### src/rtl/uart_word_tx.sv
// uart_word_tx
// 16-bit word UART transmitter. One word is accepted through a valid/ready
// handshake. It is sent on TxData as two back-to-back 8N1 frames: the high
// byte goes first, and each byte is sent LSB first.
//
// Handshake: a word is accepted on any rising edge where i_valid and o_ready
// are both high. o_ready is high only in IDLE. i_valid while busy is ignored
// (not queued), and i_data is only sampled on the accepting edge.
//
// Ports:
//   clk        system clock, rising edge
//   reset      asynchronous, active-low reset
//   i_data     word to send (sampled at acceptance)
//   i_valid    word request
//   o_ready    idle, can accept a word
//   o_busy     transmission in progress (~o_ready)
//   o_done     one-cycle pulse when the low byte's stop bit completes
//   TxData     serial line, idle high, registered
//   state_dbg  current FSM state (debug visibility)
module uart_word_tx #(
  parameter int CLKS_PER_BIT = 10416
) (
  input  logic        clk,
  input  logic        reset,
  input  logic [15:0] i_data,
  input  logic        i_valid,
  output logic        o_ready,
  output logic        o_busy,
  output logic        o_done,
  output logic        TxData,
  output logic [1:0]  state_dbg
);

  localparam int CNT_W = (CLKS_PER_BIT > 1) ? $clog2(CLKS_PER_BIT) : 1;
  localparam logic [CNT_W-1:0] CNT_LAST = CNT_W'(CLKS_PER_BIT - 1);

  localparam logic [1:0] S_IDLE  = 2'd0;
  localparam logic [1:0] S_START = 2'd1;
  localparam logic [1:0] S_DATA  = 2'd2;
  localparam logic [1:0] S_STOP  = 2'd3;

  logic [1:0]       state;
  logic [CNT_W-1:0] cnt;
  logic [2:0]       bit_idx;
  logic             byte_idx;
  logic [7:0]       shift;
  // The high byte goes straight into the shift register at acceptance.
  // Only the low byte has to be held until the second frame starts.
  logic [7:0]       hold_lo;
  logic             tx;
  logic             done;

  logic tc;
  assign tc = (cnt == CNT_LAST);

  always_ff @(posedge clk or negedge reset) begin
    if (!reset) begin
      state    <= S_IDLE;
      cnt      <= '0;
      bit_idx  <= '0;
      byte_idx <= 1'b0;
      shift    <= '0;
      hold_lo  <= '0;
      tx       <= 1'b1;
      done     <= 1'b0;
    end else begin
      done <= 1'b0;

      // The bit-period counter only runs while a frame is on the line.
      if (state != S_IDLE) begin
        cnt <= tc ? '0 : cnt + 1'b1;
      end

      case (state)
        S_IDLE: begin
          tx <= 1'b1;
          if (i_valid) begin
            hold_lo  <= i_data[7:0];
            shift    <= i_data[15:8];
            byte_idx <= 1'b0;
            bit_idx  <= '0;
            cnt      <= '0;
            tx       <= 1'b0;
            state    <= S_START;
          end
        end

        S_START: begin
          if (tc) begin
            tx    <= shift[0];
            state <= S_DATA;
          end
        end

        S_DATA: begin
          if (tc) begin
            if (bit_idx == 3'd7) begin
              tx    <= 1'b1;
              state <= S_STOP;
            end else begin
              // TxData is registered, so the next bit is taken from
              // shift[1] while the shift register moves right.
              bit_idx <= bit_idx + 1'b1;
              shift   <= {1'b0, shift[7:1]};
              tx      <= shift[1];
            end
          end
        end

        S_STOP: begin
          if (tc) begin
            if (!byte_idx) begin
              // The low byte's start bit follows the stop bit directly,
              // with no idle gap between the two frames.
              byte_idx <= 1'b1;
              shift    <= hold_lo;
              bit_idx  <= '0;
              tx       <= 1'b0;
              state    <= S_START;
            end else begin
              tx    <= 1'b1;
              done  <= 1'b1;
              state <= S_IDLE;
            end
          end
        end

        default: begin
          tx    <= 1'b1;
          state <= S_IDLE;
        end
      endcase
    end
  end

  assign o_ready   = (state == S_IDLE);
  assign o_busy    = ~o_ready;
  assign o_done    = done;
  assign TxData    = tx;
  assign state_dbg = state;

endmodule

### config.mk
export PLATFORM = asap7
export DESIGN_NAME = uart_word_tx
export DESIGN_NICKNAME = d
export VERILOG_FILES = /design/src/rtl/uart_word_tx.sv
export SDC_FILE = /design/constraint.sdc
export NUM_CORES = 1
export LEC_CHECK = 0
export ABC_AREA = 0
export ABC_CLOCK_PERIOD_IN_PS = 745
export BUFFER_PORTS_ARGS = -buffer_cell BUFx2_ASAP7_75t_R
export CAP_MARGIN = 20
export CELL_PAD_IN_SITES_DETAIL_PLACEMENT = 1
export CELL_PAD_IN_SITES_GLOBAL_PLACEMENT = 1
export CORE_ASPECT_RATIO = 1.1
export CORE_UTILIZATION = 51
export CORNER = TC
export CTS_CLUSTER_DIAMETER = 25
export DETAILED_ROUTE_END_ITERATION = 12
export PLACE_DENSITY = 0.95
export SYNTH_ARGS = -nofsm -noshare
export SYNTH_HDL_FRONTEND = slang
export SYNTH_SLANG_ARGS = --single-unit
### constraint.sdc
# times in ps, capacitances in fF
create_clock -name clk -period 745 [get_ports clk]
set_input_delay 223.5 -clock clk [delete_from_list [all_inputs] [get_ports clk]]
set_output_delay 223.5 -clock clk [all_outputs]
set_load 2 [all_outputs]
=== After elaboration in Yosys (flattened, before gate mapping) ===
Cells that the tools add are included.

* Memories: 0
* Bits in latches: 0
* RAM bits: 0
* Memory bits (read-only): 0
* Bits of input ports: 19
* Word-level logic and storage cells: 67
* Flip-flop bits (word level): 38

* Shift-type cells: 0
* Reductions and logical operators: 9
* Equality and inequality tests: 12
* Magnitude comparators: 0
* Multiplexer cells: 35
* $add $sub $neg: 2
* Divide/modulo/power cells: 0
* Multipliers: 0
* Bitwise gates (word level): 1

{| class="wikitable"
|+ Operator list
! kind !! count
|-
| $mux 14 || 4
|-
| $mux 8 || 5
|-
| $pmux 8 s3 || 1
|-
| $mux 3 || 5
|-
| $add 14x1->14 const B || 1
|-
| $eq 14x14->1 const B || 1
|-
| $ne 2x2->1 const B || 7
|-
| $mux 1 || 11
|-
| $mux 2 || 5
|-
| $pmux 3 s3 || 1
|-
| $pmux 2 s4 || 1
|-
| $reduce_and 3->1 || 2
|-
| $reduce_and 6->1 || 1
|-
| $reduce_and 5->1 || 1
|-
| $eq 2x2->1 const B || 2
|-
| $pmux 1 s4 || 1
|-
| $reduce_bool 2->1 || 2
|-
| $add 3x1->3 const B || 1
|-
| $eq 3x3->1 const B || 1
|-
| $reduce_bool 3->1 || 1
|-
| $eq 2x1->1 const B || 1
|-
| $logic_not 2->1 || 1
|-
| $pmux 1 s2 || 1
|-
| $reduce_and 2->1 || 1
|-
| $not 1->1 || 1
|}

=== Logic depth before layout (Yosys ltp) ===
Gate-level depths: netlist of run 1.

* Depth in word-level cells: 5
* Gate-level depth with buffers: 7
* Depth with buffers taken out: 6

=== Worst setup path after synthesis of run 1 ===
Ideal clock, no wire load.

* Path kind: input port to flip-flop
* From: input port i_valid
* To: register cnt[9]
* Buffers on the path: 2
* Data required time: 720.2 ps
* Stages on the path: 5
* Arrival: 359.7 ps
* Setup slack: 360.6 ps
* Library setup time: 24.8 ps
* Path through: AND3x1 -> BUFx2 -> BUFx2 -> OR3x1 -> OAI21x1

* Longest elaborated chain between the ends: 2

{| class="wikitable"
|+ RTL lines
! item !! line !! RTL
|-
| start: declaration || 26 || <nowiki>input logic i_valid,</nowiki>
|-
| $mux 14 || 77 || <nowiki>if (i_valid) begin</nowiki>
|-
| $mux 14 || 74 || <nowiki>case (state)</nowiki>
|-
| end signal: assignment || 71 || <nowiki>cnt <= tc ? '0 : cnt + 1'b1;</nowiki>
|-
| end: declaration || 43 || <nowiki>logic [CNT_W-1:0] cnt;</nowiki>
|}

Every way passes these cells.
A chain may end at the register's enable or synchronous reset.

=== Final worst setup path of run 1 ===
* From: register state[0], in the netlist state_dbg[0]
* To: output port o_ready

* Longest elaborated chain between the ends: 1

{| class="wikitable"
|+ RTL lines
! item !! line !! RTL
|-
| start: declaration || 42 || <nowiki>logic [1:0] state;</nowiki>
|-
| start signal: assignment || 58 || <nowiki>state <= S_IDLE;</nowiki>
|-
| start signal: assignment || 84 || <nowiki>state <= S_START;</nowiki>
|-
| start signal: assignment || 91 || <nowiki>state <= S_DATA;</nowiki>
|-
| $logic_not 2->1 || 136 || <nowiki>assign o_ready = (state == S_IDLE);</nowiki>
|-
| end: declaration || 27 || <nowiki>output logic o_ready,</nowiki>
|}

Every way passes these cells.

==> results.ini, run 1 <==
[drt]
wl_m2_um=239
vias=2310
drt_iter0_drc=45
wl_m4_um=45
ant_nets=0
via_per_inst=6.54
wl_per_cell_um=1.76
drt-pass1-iter-count=2
drc=0
dr_wl_m3_um=316
routed_wl_um=620

[worst_setup_path]
crit_chain=NAND2x1 -> INVx2 -> BUFx2
cp_slowest_stage_delay_ps=112
required_ps=522
critPathSlowestCell=DFFASRHQNx1
path_delay_family=flip-flops
critPathLaunchType=flop
critical_path_class=reg -> out
crit_arrival_ps=316
crit_fanout=15
end_kind=primary output
crit_buf_inv=2

[global_routing]
grt_max_degree=39
first_global_vias=2211
grt_pass1_wl_um=1010
track_usage=0.0800
grt_overflow=0

[placement]
dpl.cell_count=345
portBuffers=24
hpwl_um=470
place.gp.congestion=0.540

[clocking]
tritoncts=done
clock-sinks=38
cts_root_buffer=BUFx2
clk_pin_slew_ps=37
cts_buffers=5
htree_levels=2
hold_buffers=0
post-cts-setup-buffers=0
clock_latency_ps=55
cts.path.max_buffers=2
post_cts_resized=0

[sta]
finClkSkew_ps=6.77
period_minus_slack_ps=540
worst_pin_slew_ps=240
period_share=0.725
setup_viol=0
finalHoldViolCount=0
setup_tns_ps=0
hold_ws_ps=60.0
rsz0062_at_grt=false
fmax_mhz=1850
max-slew-margin-rel=0.250
slew_viol_final=0

[finish]
drive_above_1_share=0.239
final_cells=353
antennaDiodeCount=0
nFillCells=484
ff_latch_area_um2=14.4
synthToLayoutAreaGrowth_pct=15.3
finalNetCount=311
multiInputGateArea_um2=15.2

[synthesis]
ys.flop_type=DFFASRHQNx1
syn-cell-area_um2=32.2
ys_seq_area_frac=0.447
yosysTopAreaCellShare=0.447
post-synth-top-count-cell=DFFASRHQNx1
syn_inst=236
ys_ff_latch=38
synth-async-reset-ratio=1.00
synth_area_leaders=DFFASRHQNx1 45%, AO21x1 9.8%, INVx1 4.5%
syn_avg_cell_area_um2=0.136
netlist-cell-type-count=30
yosys_warnings=1
yosys.area.top_type=DFFASRHQNx1
yosys-top-cells-count=38 x DFFASRHQNx1, 36 x AO21x1, 33 x INVx1, 14 x NOR2x1, 14 x OR3x1

[run_status]
outcome=finished clean

[floorplanning]
die_y_um=10.3
rows=30
chipWidth_um=9.58
io_pins=25
initial_core_util=0.529
die_area_um2=98.9
core_area_um2=60.8

[worst_hold_path]
hp-class=reg -> reg

[job]
cap_violations=0

[power_and_ir_drop]
pwr_density_cell_nw_per_um2=4490
p_total_mw=0.167
max-vdd-ir-drop_mv=0.972
leakage_nw=24.8

[final timing paths]
path	startpoint	to	slack (ps)	cells after the start
max	state_dbg[0]	o_ready	205	3
min	cnt[13]	cnt[13]	60	1
max reg2reg	state_dbg[0]	cnt[10]	376	6
min reg2reg	cnt[13]	cnt[13]	60	1
max in group asynchronous	reset	TxData	473	1
min in group asynchronous	reset	hold_lo[4]	191	1
[layout make-up]
cell class	instances	area share
clock inverter	1	0.00236
clock buffer	7	0.0200
timing repair buffer	24	0.0472
multi-input combinational	151	0.410
tie	38	0.0448
tap	60	0.0472
inverter	34	0.0405
sequential	38	0.388
[metal layers]
metal	track usage	share of wire
M2	0.188	0.39
M3	0.158	0.51
M4	0.0170	0.073
M5	0.0271	0.031
M6	0	0
M7	0	0
[worst reg2reg max path, stage delays in order (launching register included)]
cell	delay (ps)
DFFASRHQNx1	112
NAND2x1	87
INVx2	33
OR4x1	53
NOR2x1	18
XNOR2x2	38
NOR2x1	10
[power breakdown]
group,internal [mW],leakage (nW),total [mW],switching [mW]
registers,0.0664,6.18,0.0794,0.0130
logic,0.0262,17.6,0.0495,0.0233
clock network,0.0176,0.989,0.0379,0.0204
[through the flow]
stage	instance area (um^2)	util	setup slack, ps
floorplan	33.8	-	361
global placement	36.3	0.597	262
detailed placement	36.3	0.597	259
CTS	37.1	0.610	206
global route	37.1	0.610	188
finish	37.1	0.610	205
[cells by family after synthesis]
family          after synthesis  synth area share
simple gates                 80             0.245
compound gates               69             0.217
buf+inv                      46            0.0788
flops                        38             0.447
xor+xnor                      2           0.00996
other cells                   1           0.00136
[sequential cells by signal, summed over array words and instances (netlist names)]
| signal | cells |
|---|---|
| cnt | 14 |
| hold_lo | 8 |
| shift | 8 |
| byte_idx | 1 |
| bit_idx | 3 |
| o_done | 1 |
| TxData | 1 |
| state_dbg | 2 |
[cells in the final DEF, fill, tap and decap left out]
master,Yosys,routed
AOI22x1,1,1
AND4x1,5,5
TIEHIx1,1,38
OAI22x1,1,1
AND3x1,8,8
AO21x1,36,36
BUFx10,0,1
INVx1,33,33
AND5x2,2,2
NOR3x1,1,1
NOR2x1,14,14
BUFx8,0,1
AND5x1,1,1
OR2x2,8,8
OA21x2,10,10
OAI21x1,4,4
XNOR2x2,2,2
AND2x2,5,5
AOI21x1,5,5
INVx4,0,1
AO221x1,3,3
NAND3x1,1,1
NAND2x1,12,12
DFFASRHQNx1,38,38
OR4x1,4,4
OA211x2,9,9
OR5x1,4,4
OR3x1,14,14
INVx2,1,1
BUFx2,9,29
NOR2x2,1,1
Power figures use the tool's default switching activity.
==> inputs of run 2 (changes only) <==
--- a/config.mk
+++ b/config.mk
@@ -6,17 +6,17 @@
 export NUM_CORES = 1
 export LEC_CHECK = 0
 export ABC_AREA = 0
-export ABC_CLOCK_PERIOD_IN_PS = 745
+export ABC_CLOCK_PERIOD_IN_PS = 520
 export BUFFER_PORTS_ARGS = -buffer_cell BUFx2_ASAP7_75t_R
 export CAP_MARGIN = 20
 export CELL_PAD_IN_SITES_DETAIL_PLACEMENT = 1
 export CELL_PAD_IN_SITES_GLOBAL_PLACEMENT = 1
 export CORE_ASPECT_RATIO = 1.1
-export CORE_UTILIZATION = 51
+export CORE_UTILIZATION = 47
 export CORNER = TC
 export CTS_CLUSTER_DIAMETER = 25
 export DETAILED_ROUTE_END_ITERATION = 12
-export PLACE_DENSITY = 0.95
+export PLACE_DENSITY = 0.93
 export SYNTH_ARGS = -nofsm -noshare
 export SYNTH_HDL_FRONTEND = slang
 export SYNTH_SLANG_ARGS = --single-unit
==> constraint.sdc (replaced) <==
# times in ps, capacitances in fF
create_clock -name clk -period 520 [get_ports clk]
set_input_delay 156 -clock clk [delete_from_list [all_inputs] [get_ports clk]]
set_output_delay 156 -clock clk [all_outputs]
set_load 2 [all_outputs]
==> run 2 against run 1 <==
Effect of this change: core utilization fell by 4.1 points; non-clock buffer count is 2 higher; flip-flop and latch count unchanged; count of clock-buffer cells in the layout increased by 1; first-iteration DRC count grew 18%; register-to-register slack worse by 220 ps; critical path depth unchanged; sequential power is 44% higher; largest power group unchanged; sequential share of layout area is 0.23 points lower.
==> results.ini, run 2 (synthesis results as in run 1) <==
[sta]
setup_viol=0  ; unchanged
rsz0062_at_grt=false
slew_viol_final=0  ; unchanged
finClkSkew_ps=5.30  ; -1.47 ps
period_minus_slack_ps=468
finalHoldViolCount=0  ; unchanged
timing.final.ws_setup_ps=51.5  ; -154 ps
fmax_mhz=2130
setup_tns_ps=0  ; unchanged
period_share=0.901
worst_pin_slew_ps=168  ; -72.4 ps
max-slew-margin-rel=0.476  ; +0.226
hold_ws_ps=58.0  ; -2.05 ps

[worst_setup_path]
end_kind=primary output
reg2reg_to=cnt[10]
required_ps=364  ; -157 ps
crit_arrival_ps=313  ; -4 ps
reg2reg_depth=6  ; unchanged
crit_fanout=15  ; unchanged
r2r_slack_ps=159  ; -218 ps
timing.rr.start=state_dbg[0]
critical_path_class=reg -> out
critPathLaunchType=flop

[drt]
wl_per_cell_um=1.78  ; +1.3%
via_per_inst=6.71  ; +2.5%
vias=2395  ; +3.7%
ant_nets=0  ; unchanged
drt_iter0_drc=53  ; +18%
drt-pass1-iter-count=4  ; +2
routed_wl_um=635  ; +2.4%
drc=0  ; unchanged

[global_routing]
grt_overflow=0  ; unchanged
grt_pass1_wl_um=1060  ; +4.8%
grt_max_degree=39  ; unchanged
first_global_vias=2303  ; +4.2%
track_usage=0.0778  ; -0.00223

[worst_hold_path]
min_to=shift[7]
min_from=shift[7]
hp-class=reg -> reg
min_path_cells=1  ; unchanged

[run_status]
outcome=finished clean

[job]
cap_violations=0  ; unchanged

[power_and_ir_drop]
combPwrFrac=0.296  ; about the same
power_frac_seq=0.479  ; +0.003
clkPwrFrac=0.225  ; -0.002
max-vdd-ir-drop_mv=1.35  ; +39%
pwr_density_cell_nw_per_um2=6390  ; +42%
internal_power_mw=0.159  ; +44%
p_sw_mw=0.0796  ; +40%
sw_frac_of_total=0.334  ; -0.00596
leakage_nw=25.1  ; +1.4%
p_total_mw=0.238  ; +43%

[finish]
drive_above_1_share=0.244  ; +0.00516
antennaDiodeCount=0  ; unchanged
regMostFlops=cnt
nFillCells=492  ; +1.7%
reg_top3=cnt (14), hold_lo (8), shift (8)
mostFrequentLayoutCells=38 x DFFASRHQNx1, 38 x TIEHIx1, 36 x AO21x1
largest_reg_flops=14  ; unchanged
finalNetCount=313  ; +0.64%
synthToLayoutAreaGrowth_pct=15.9

[floorplanning]
core_area_um2=65.5  ; +7.8%
initial_core_util=0.491  ; -0.0383
io_pins=25  ; unchanged
chipWidth_um=9.89  ; +3.3%
die_area_um2=106  ; +6.8%
rows=31  ; +3.3%
die_y_um=10.7  ; +3.4%

[placement]
hpwl_um=458  ; -2.6%
portBuffers=24  ; unchanged
pre_cts_ws_ps=119  ; -140 ps
place.gp.congestion=0.540  ; -0.13%

[clocking]
post_cts_resized=0  ; unchanged
clock-sinks=38  ; unchanged
clk_pin_slew_ps=33  ; -3 ps
clock_latency_ps=53  ; about the same
htree_levels=2  ; unchanged
cts.path.max_buffers=2  ; unchanged
post-cts-setup-buffers=0  ; unchanged
cts_root_buffer=BUFx2
tritoncts=done
hold_buffers=0  ; unchanged
cts_buffers=5  ; unchanged

## run 2: critical path, cell delays in order (launching register included)
cell         delay (ps)
DFFASRHQNx1         111
NAND2x1              87
INVx2                28
BUFx2                31
## run 2: through the flow
step	util	std cells	area [um^2]
5_1_grt	0.570	357	37.3
4_1_cts	0.570	357	37.3
3_3_place_gp	0.557	349	36.5
2_1_floorplan	-	273	33.8
3_5_place_dp	0.557	349	36.5
6_report	0.570	357	37.3
## run 2: cell type report
type	count	area, um^2	share of cell area
Clock buffer	8	0.816	0.0219
Sequential cell	38	14.4	0.386
Multi-Input combinational cell	151	15.2	0.407
Tie cell	38	1.66	0.0445
Inverter	34	1.50	0.0402
Tap cell	62	1.81	0.0484
Timing Repair Buffer	26	1.92	0.0516
## run 2: worst max-delay path by stage
stage / to / startpoint / cells after the start
after floorplan: cnt[9] / i_valid / 5
final: o_ready / state_dbg[0] / 3
after global routing: o_ready / state_dbg[0] / 3
after global placement: o_ready / state_dbg[0] / 3
after detailed placement: o_ready / state_dbg[0] / 3
after CTS: o_ready / state_dbg[0] / 3
## run 2: per-layer routing
layer | track usage | wire length (um) | part of all wire
M2 | 0.170 | 235 | 0.37
M3 | 0.163 | 329 | 0.52
M4 | 0.0176 | 44 | 0.069
M5 | 0.0288 | 25 | 0.039
M6 | 0 | 0 | 0
M7 | 0 | 0 | 0
## run 2: power groups by stage
| stage | registers [mW] | logic (mW) | clock network, mW |
|---|---|---|---|
| 3_3_place_gp | 0.116 | 0.0687 | 0 |
| 4_1_cts | 0.114 | 0.0707 | 0.0538 |
| 6_report | 0.114 | 0.0706 | 0.0537 |
| 2_1_floorplan | 0.112 | 0.0621 | 0 |
| 5_1_grt | 0.116 | 0.0750 | 0.0560 |
| 3_5_place_dp | 0.117 | 0.0704 | 0 |
==> inputs of run 3 (changes only) <==
--- a/config.mk
+++ b/config.mk
@@ -6,17 +6,17 @@
 export NUM_CORES = 1
 export LEC_CHECK = 0
 export ABC_AREA = 0
-export ABC_CLOCK_PERIOD_IN_PS = 520
+export ABC_CLOCK_PERIOD_IN_PS = 400
 export BUFFER_PORTS_ARGS = -buffer_cell BUFx2_ASAP7_75t_R
 export CAP_MARGIN = 20
 export CELL_PAD_IN_SITES_DETAIL_PLACEMENT = 1
 export CELL_PAD_IN_SITES_GLOBAL_PLACEMENT = 1
 export CORE_ASPECT_RATIO = 1.1
-export CORE_UTILIZATION = 47
+export CORE_UTILIZATION = 43
 export CORNER = TC
 export CTS_CLUSTER_DIAMETER = 25
 export DETAILED_ROUTE_END_ITERATION = 12
-export PLACE_DENSITY = 0.93
+export PLACE_DENSITY = 0.9
 export SYNTH_ARGS = -nofsm -noshare
 export SYNTH_HDL_FRONTEND = slang
 export SYNTH_SLANG_ARGS = --single-unit
==> constraint.sdc (replaced) <==
# times in ps, capacitances in fF
create_clock -name clk -period 400 [get_ports clk]
set_input_delay 120 -clock clk [delete_from_list [all_inputs] [get_ports clk]]
set_output_delay 120 -clock clk [all_outputs]
set_load 2 [all_outputs]
==> run 3 against run 2 <==
Effect of this change: hold slack improved by 1.9 ps; combinational power rose by 34%; die area rose by 7.4%; largest cell class unchanged.
==> results.ini, run 3 (synthesis results as in run 1) <==
[run_status]
outcome=finished clean

[worst_setup_path]
critPathSlowestCell=DFFASRHQNx1
path_delay_family=flip-flops
crit_cells=3  ; unchanged
cp_slowest_stage_delay_ps=71  ; -40 ps
required_ps=280  ; -84 ps
critical_path_class=reg -> out
crit_arrival_ps=227  ; -85 ps
crit_chain=NAND2x1 -> INVx2 -> BUFx2
crit_buf_inv=2  ; unchanged
critPathLaunchType=flop
reg2reg_depth=5  ; -1
end_kind=primary output
crit_fanout=8  ; -7

[worst_hold_path]
min_path_cells=1  ; unchanged
hp-class=reg -> reg

[finish]
antennaDiodeCount=0  ; unchanged
largest_reg_flops=14  ; unchanged
mostFrequentLayoutCells=38 x DFFASRHQNx1, 38 x TIEHIx1, 36 x AO21x1
drive_above_1_share=0.254  ; +0.0101
stdcell_area_um2=37.8  ; +1.4%
synthToLayoutAreaGrowth_pct=17.6
final_util=0.518  ; -0.0520
reg_top3=cnt (14), hold_lo (8), shift (8)
finalNetCount=317  ; +1.3%
regMostFlops=cnt

[global_routing]
grt_max_degree=39  ; unchanged
busiest_layer=M2
m4_usage=0.0159  ; -0.00172
first_global_vias=2270  ; -1.4%
use_m2=0.161  ; -0.00889
grt_pass1_wl_um=1050  ; -1.3%
track_usage=0.0728  ; -0.00498
grt_overflow=0  ; unchanged
use_m3=0.149  ; -0.0143

[floorplanning]
die_area_um2=113  ; +7.4%
rows=33  ; +6.5%
io_pins=25  ; unchanged
initial_core_util=0.440  ; -0.0510
chipWidth_um=10.2  ; +3.6%
core_area_um2=73.1  ; +12%
die_y_um=11.1  ; +3.7%

[clocking]
post_cts_resized=0  ; unchanged
cts_buffers=5  ; unchanged
post-cts-setup-buffers=0  ; unchanged
hold_buffers=0  ; unchanged
htree_levels=2  ; unchanged
clock_latency_ps=54  ; about the same
cts_root_buffer=BUFx2
cts.path.max_buffers=2  ; unchanged
clk_pin_slew_ps=36  ; +3 ps
tritoncts=done
clock-sinks=38  ; unchanged

[placement]
portBuffers=24  ; unchanged
place.gp.congestion=0.531  ; -1.6%
place_area_um2=37.0  ; +1.4%
hpwl_um=474  ; +3.5%

[power_and_ir_drop]
max-vdd-ir-drop_mv=2.10  ; +56%
leakage_nw=26.0  ; +3.4%
pwr_density_cell_nw_per_um2=8250  ; +29%

[sta]
fmax_mhz=2880
slew_viol_final=0  ; unchanged
period_share=0.868
finalHoldViolCount=0  ; unchanged
rsz0062_at_grt=false
finClkSkew_ps=6.36  ; +1.07 ps
period_minus_slack_ps=347
setup_tns_ps=0  ; unchanged
max-slew-margin-rel=0.478  ; +0.00188
worst_pin_slew_ps=167  ; -0.602 ps
setup_viol=0  ; unchanged

[drt]
drt_iter0_drc=52  ; -1.9%
drt-pass1-iter-count=4  ; unchanged
vias=2400  ; +0.21%
routed_wl_um=639  ; +0.63%
drc=0  ; unchanged
via_per_inst=6.58  ; -2.0%
wl_per_cell_um=1.75  ; -1.6%
ant_nets=0  ; unchanged

[job]
cap_violations=0  ; unchanged

-- run 3: cell types whose count changed in the layout (fill, tap and decap cells not counted) --
cell	change
BUFx3	+3
BUFx6f	+1
-- run 3: area by class of cell --
| cell class | count | area (um^2) |
|---|---|---|
| Tap cell | 66 | 1.92 |
| Fill cell | 528 | 35.3 |
| Multi-Input combinational cell | 151 | 15.2 |
| Inverter | 34 | 1.50 |
| Clock buffer | 8 | 0.816 |
| Timing Repair Buffer | 30 | 2.33 |
| Tie cell | 38 | 1.66 |
| Sequential cell | 38 | 14.4 |
-- run 3: path summary, 6_finish.rpt --
path,start,slack [ps],end
max,state_dbg[1],53,o_ready
min,cnt[13],60,cnt[13]
max reg2reg,cnt[3],84,cnt[13]
min reg2reg,cnt[13],60,cnt[13]
max in group asynchronous,reset,233,TxData
min in group asynchronous,reset,90,hold_lo[3]
-- run 3: through the flow --
step / cells / power [mW] / worst slack [ps] / hold slack, ps
after floorplan: 273 / 0.227 / 102 / 56.9
after global placement: 357 / 0.242 / 85.7 / 60.5
after detailed placement: 357 / 0.244 / 83.7 / 61.0
after CTS: 365 / 0.313 / 51.3 / 60.5
after global routing: 365 / 0.324 / 41.5 / 62.9
final: 365 / 0.312 / 52.9 / 59.9
-- run 3: report_power, final --
part | switching (mW) | leakage (nW) | internal [mW]
clock network | 0.0365 | 0.955 | 0.0339
registers | 0.0236 | 6.18 | 0.124
logic | 0.0447 | 18.9 | 0.0498
-- run 3: per-layer routing --
layer | part of all wire | wire (um)
M7 | 0 | 0
M6 | 0 | 0
M5 | 0.044 | 28
M4 | 0.077 | 49
M3 | 0.52 | 331
M2 | 0.36 | 229
-- run 3: worst reg2reg max path: cells and delay by family, from the launching register on --
family	cells	stage delay [ps]
and+or+nand+nor	4	202
AOI/OAI and AO/OA	1	10
DFF	1	85
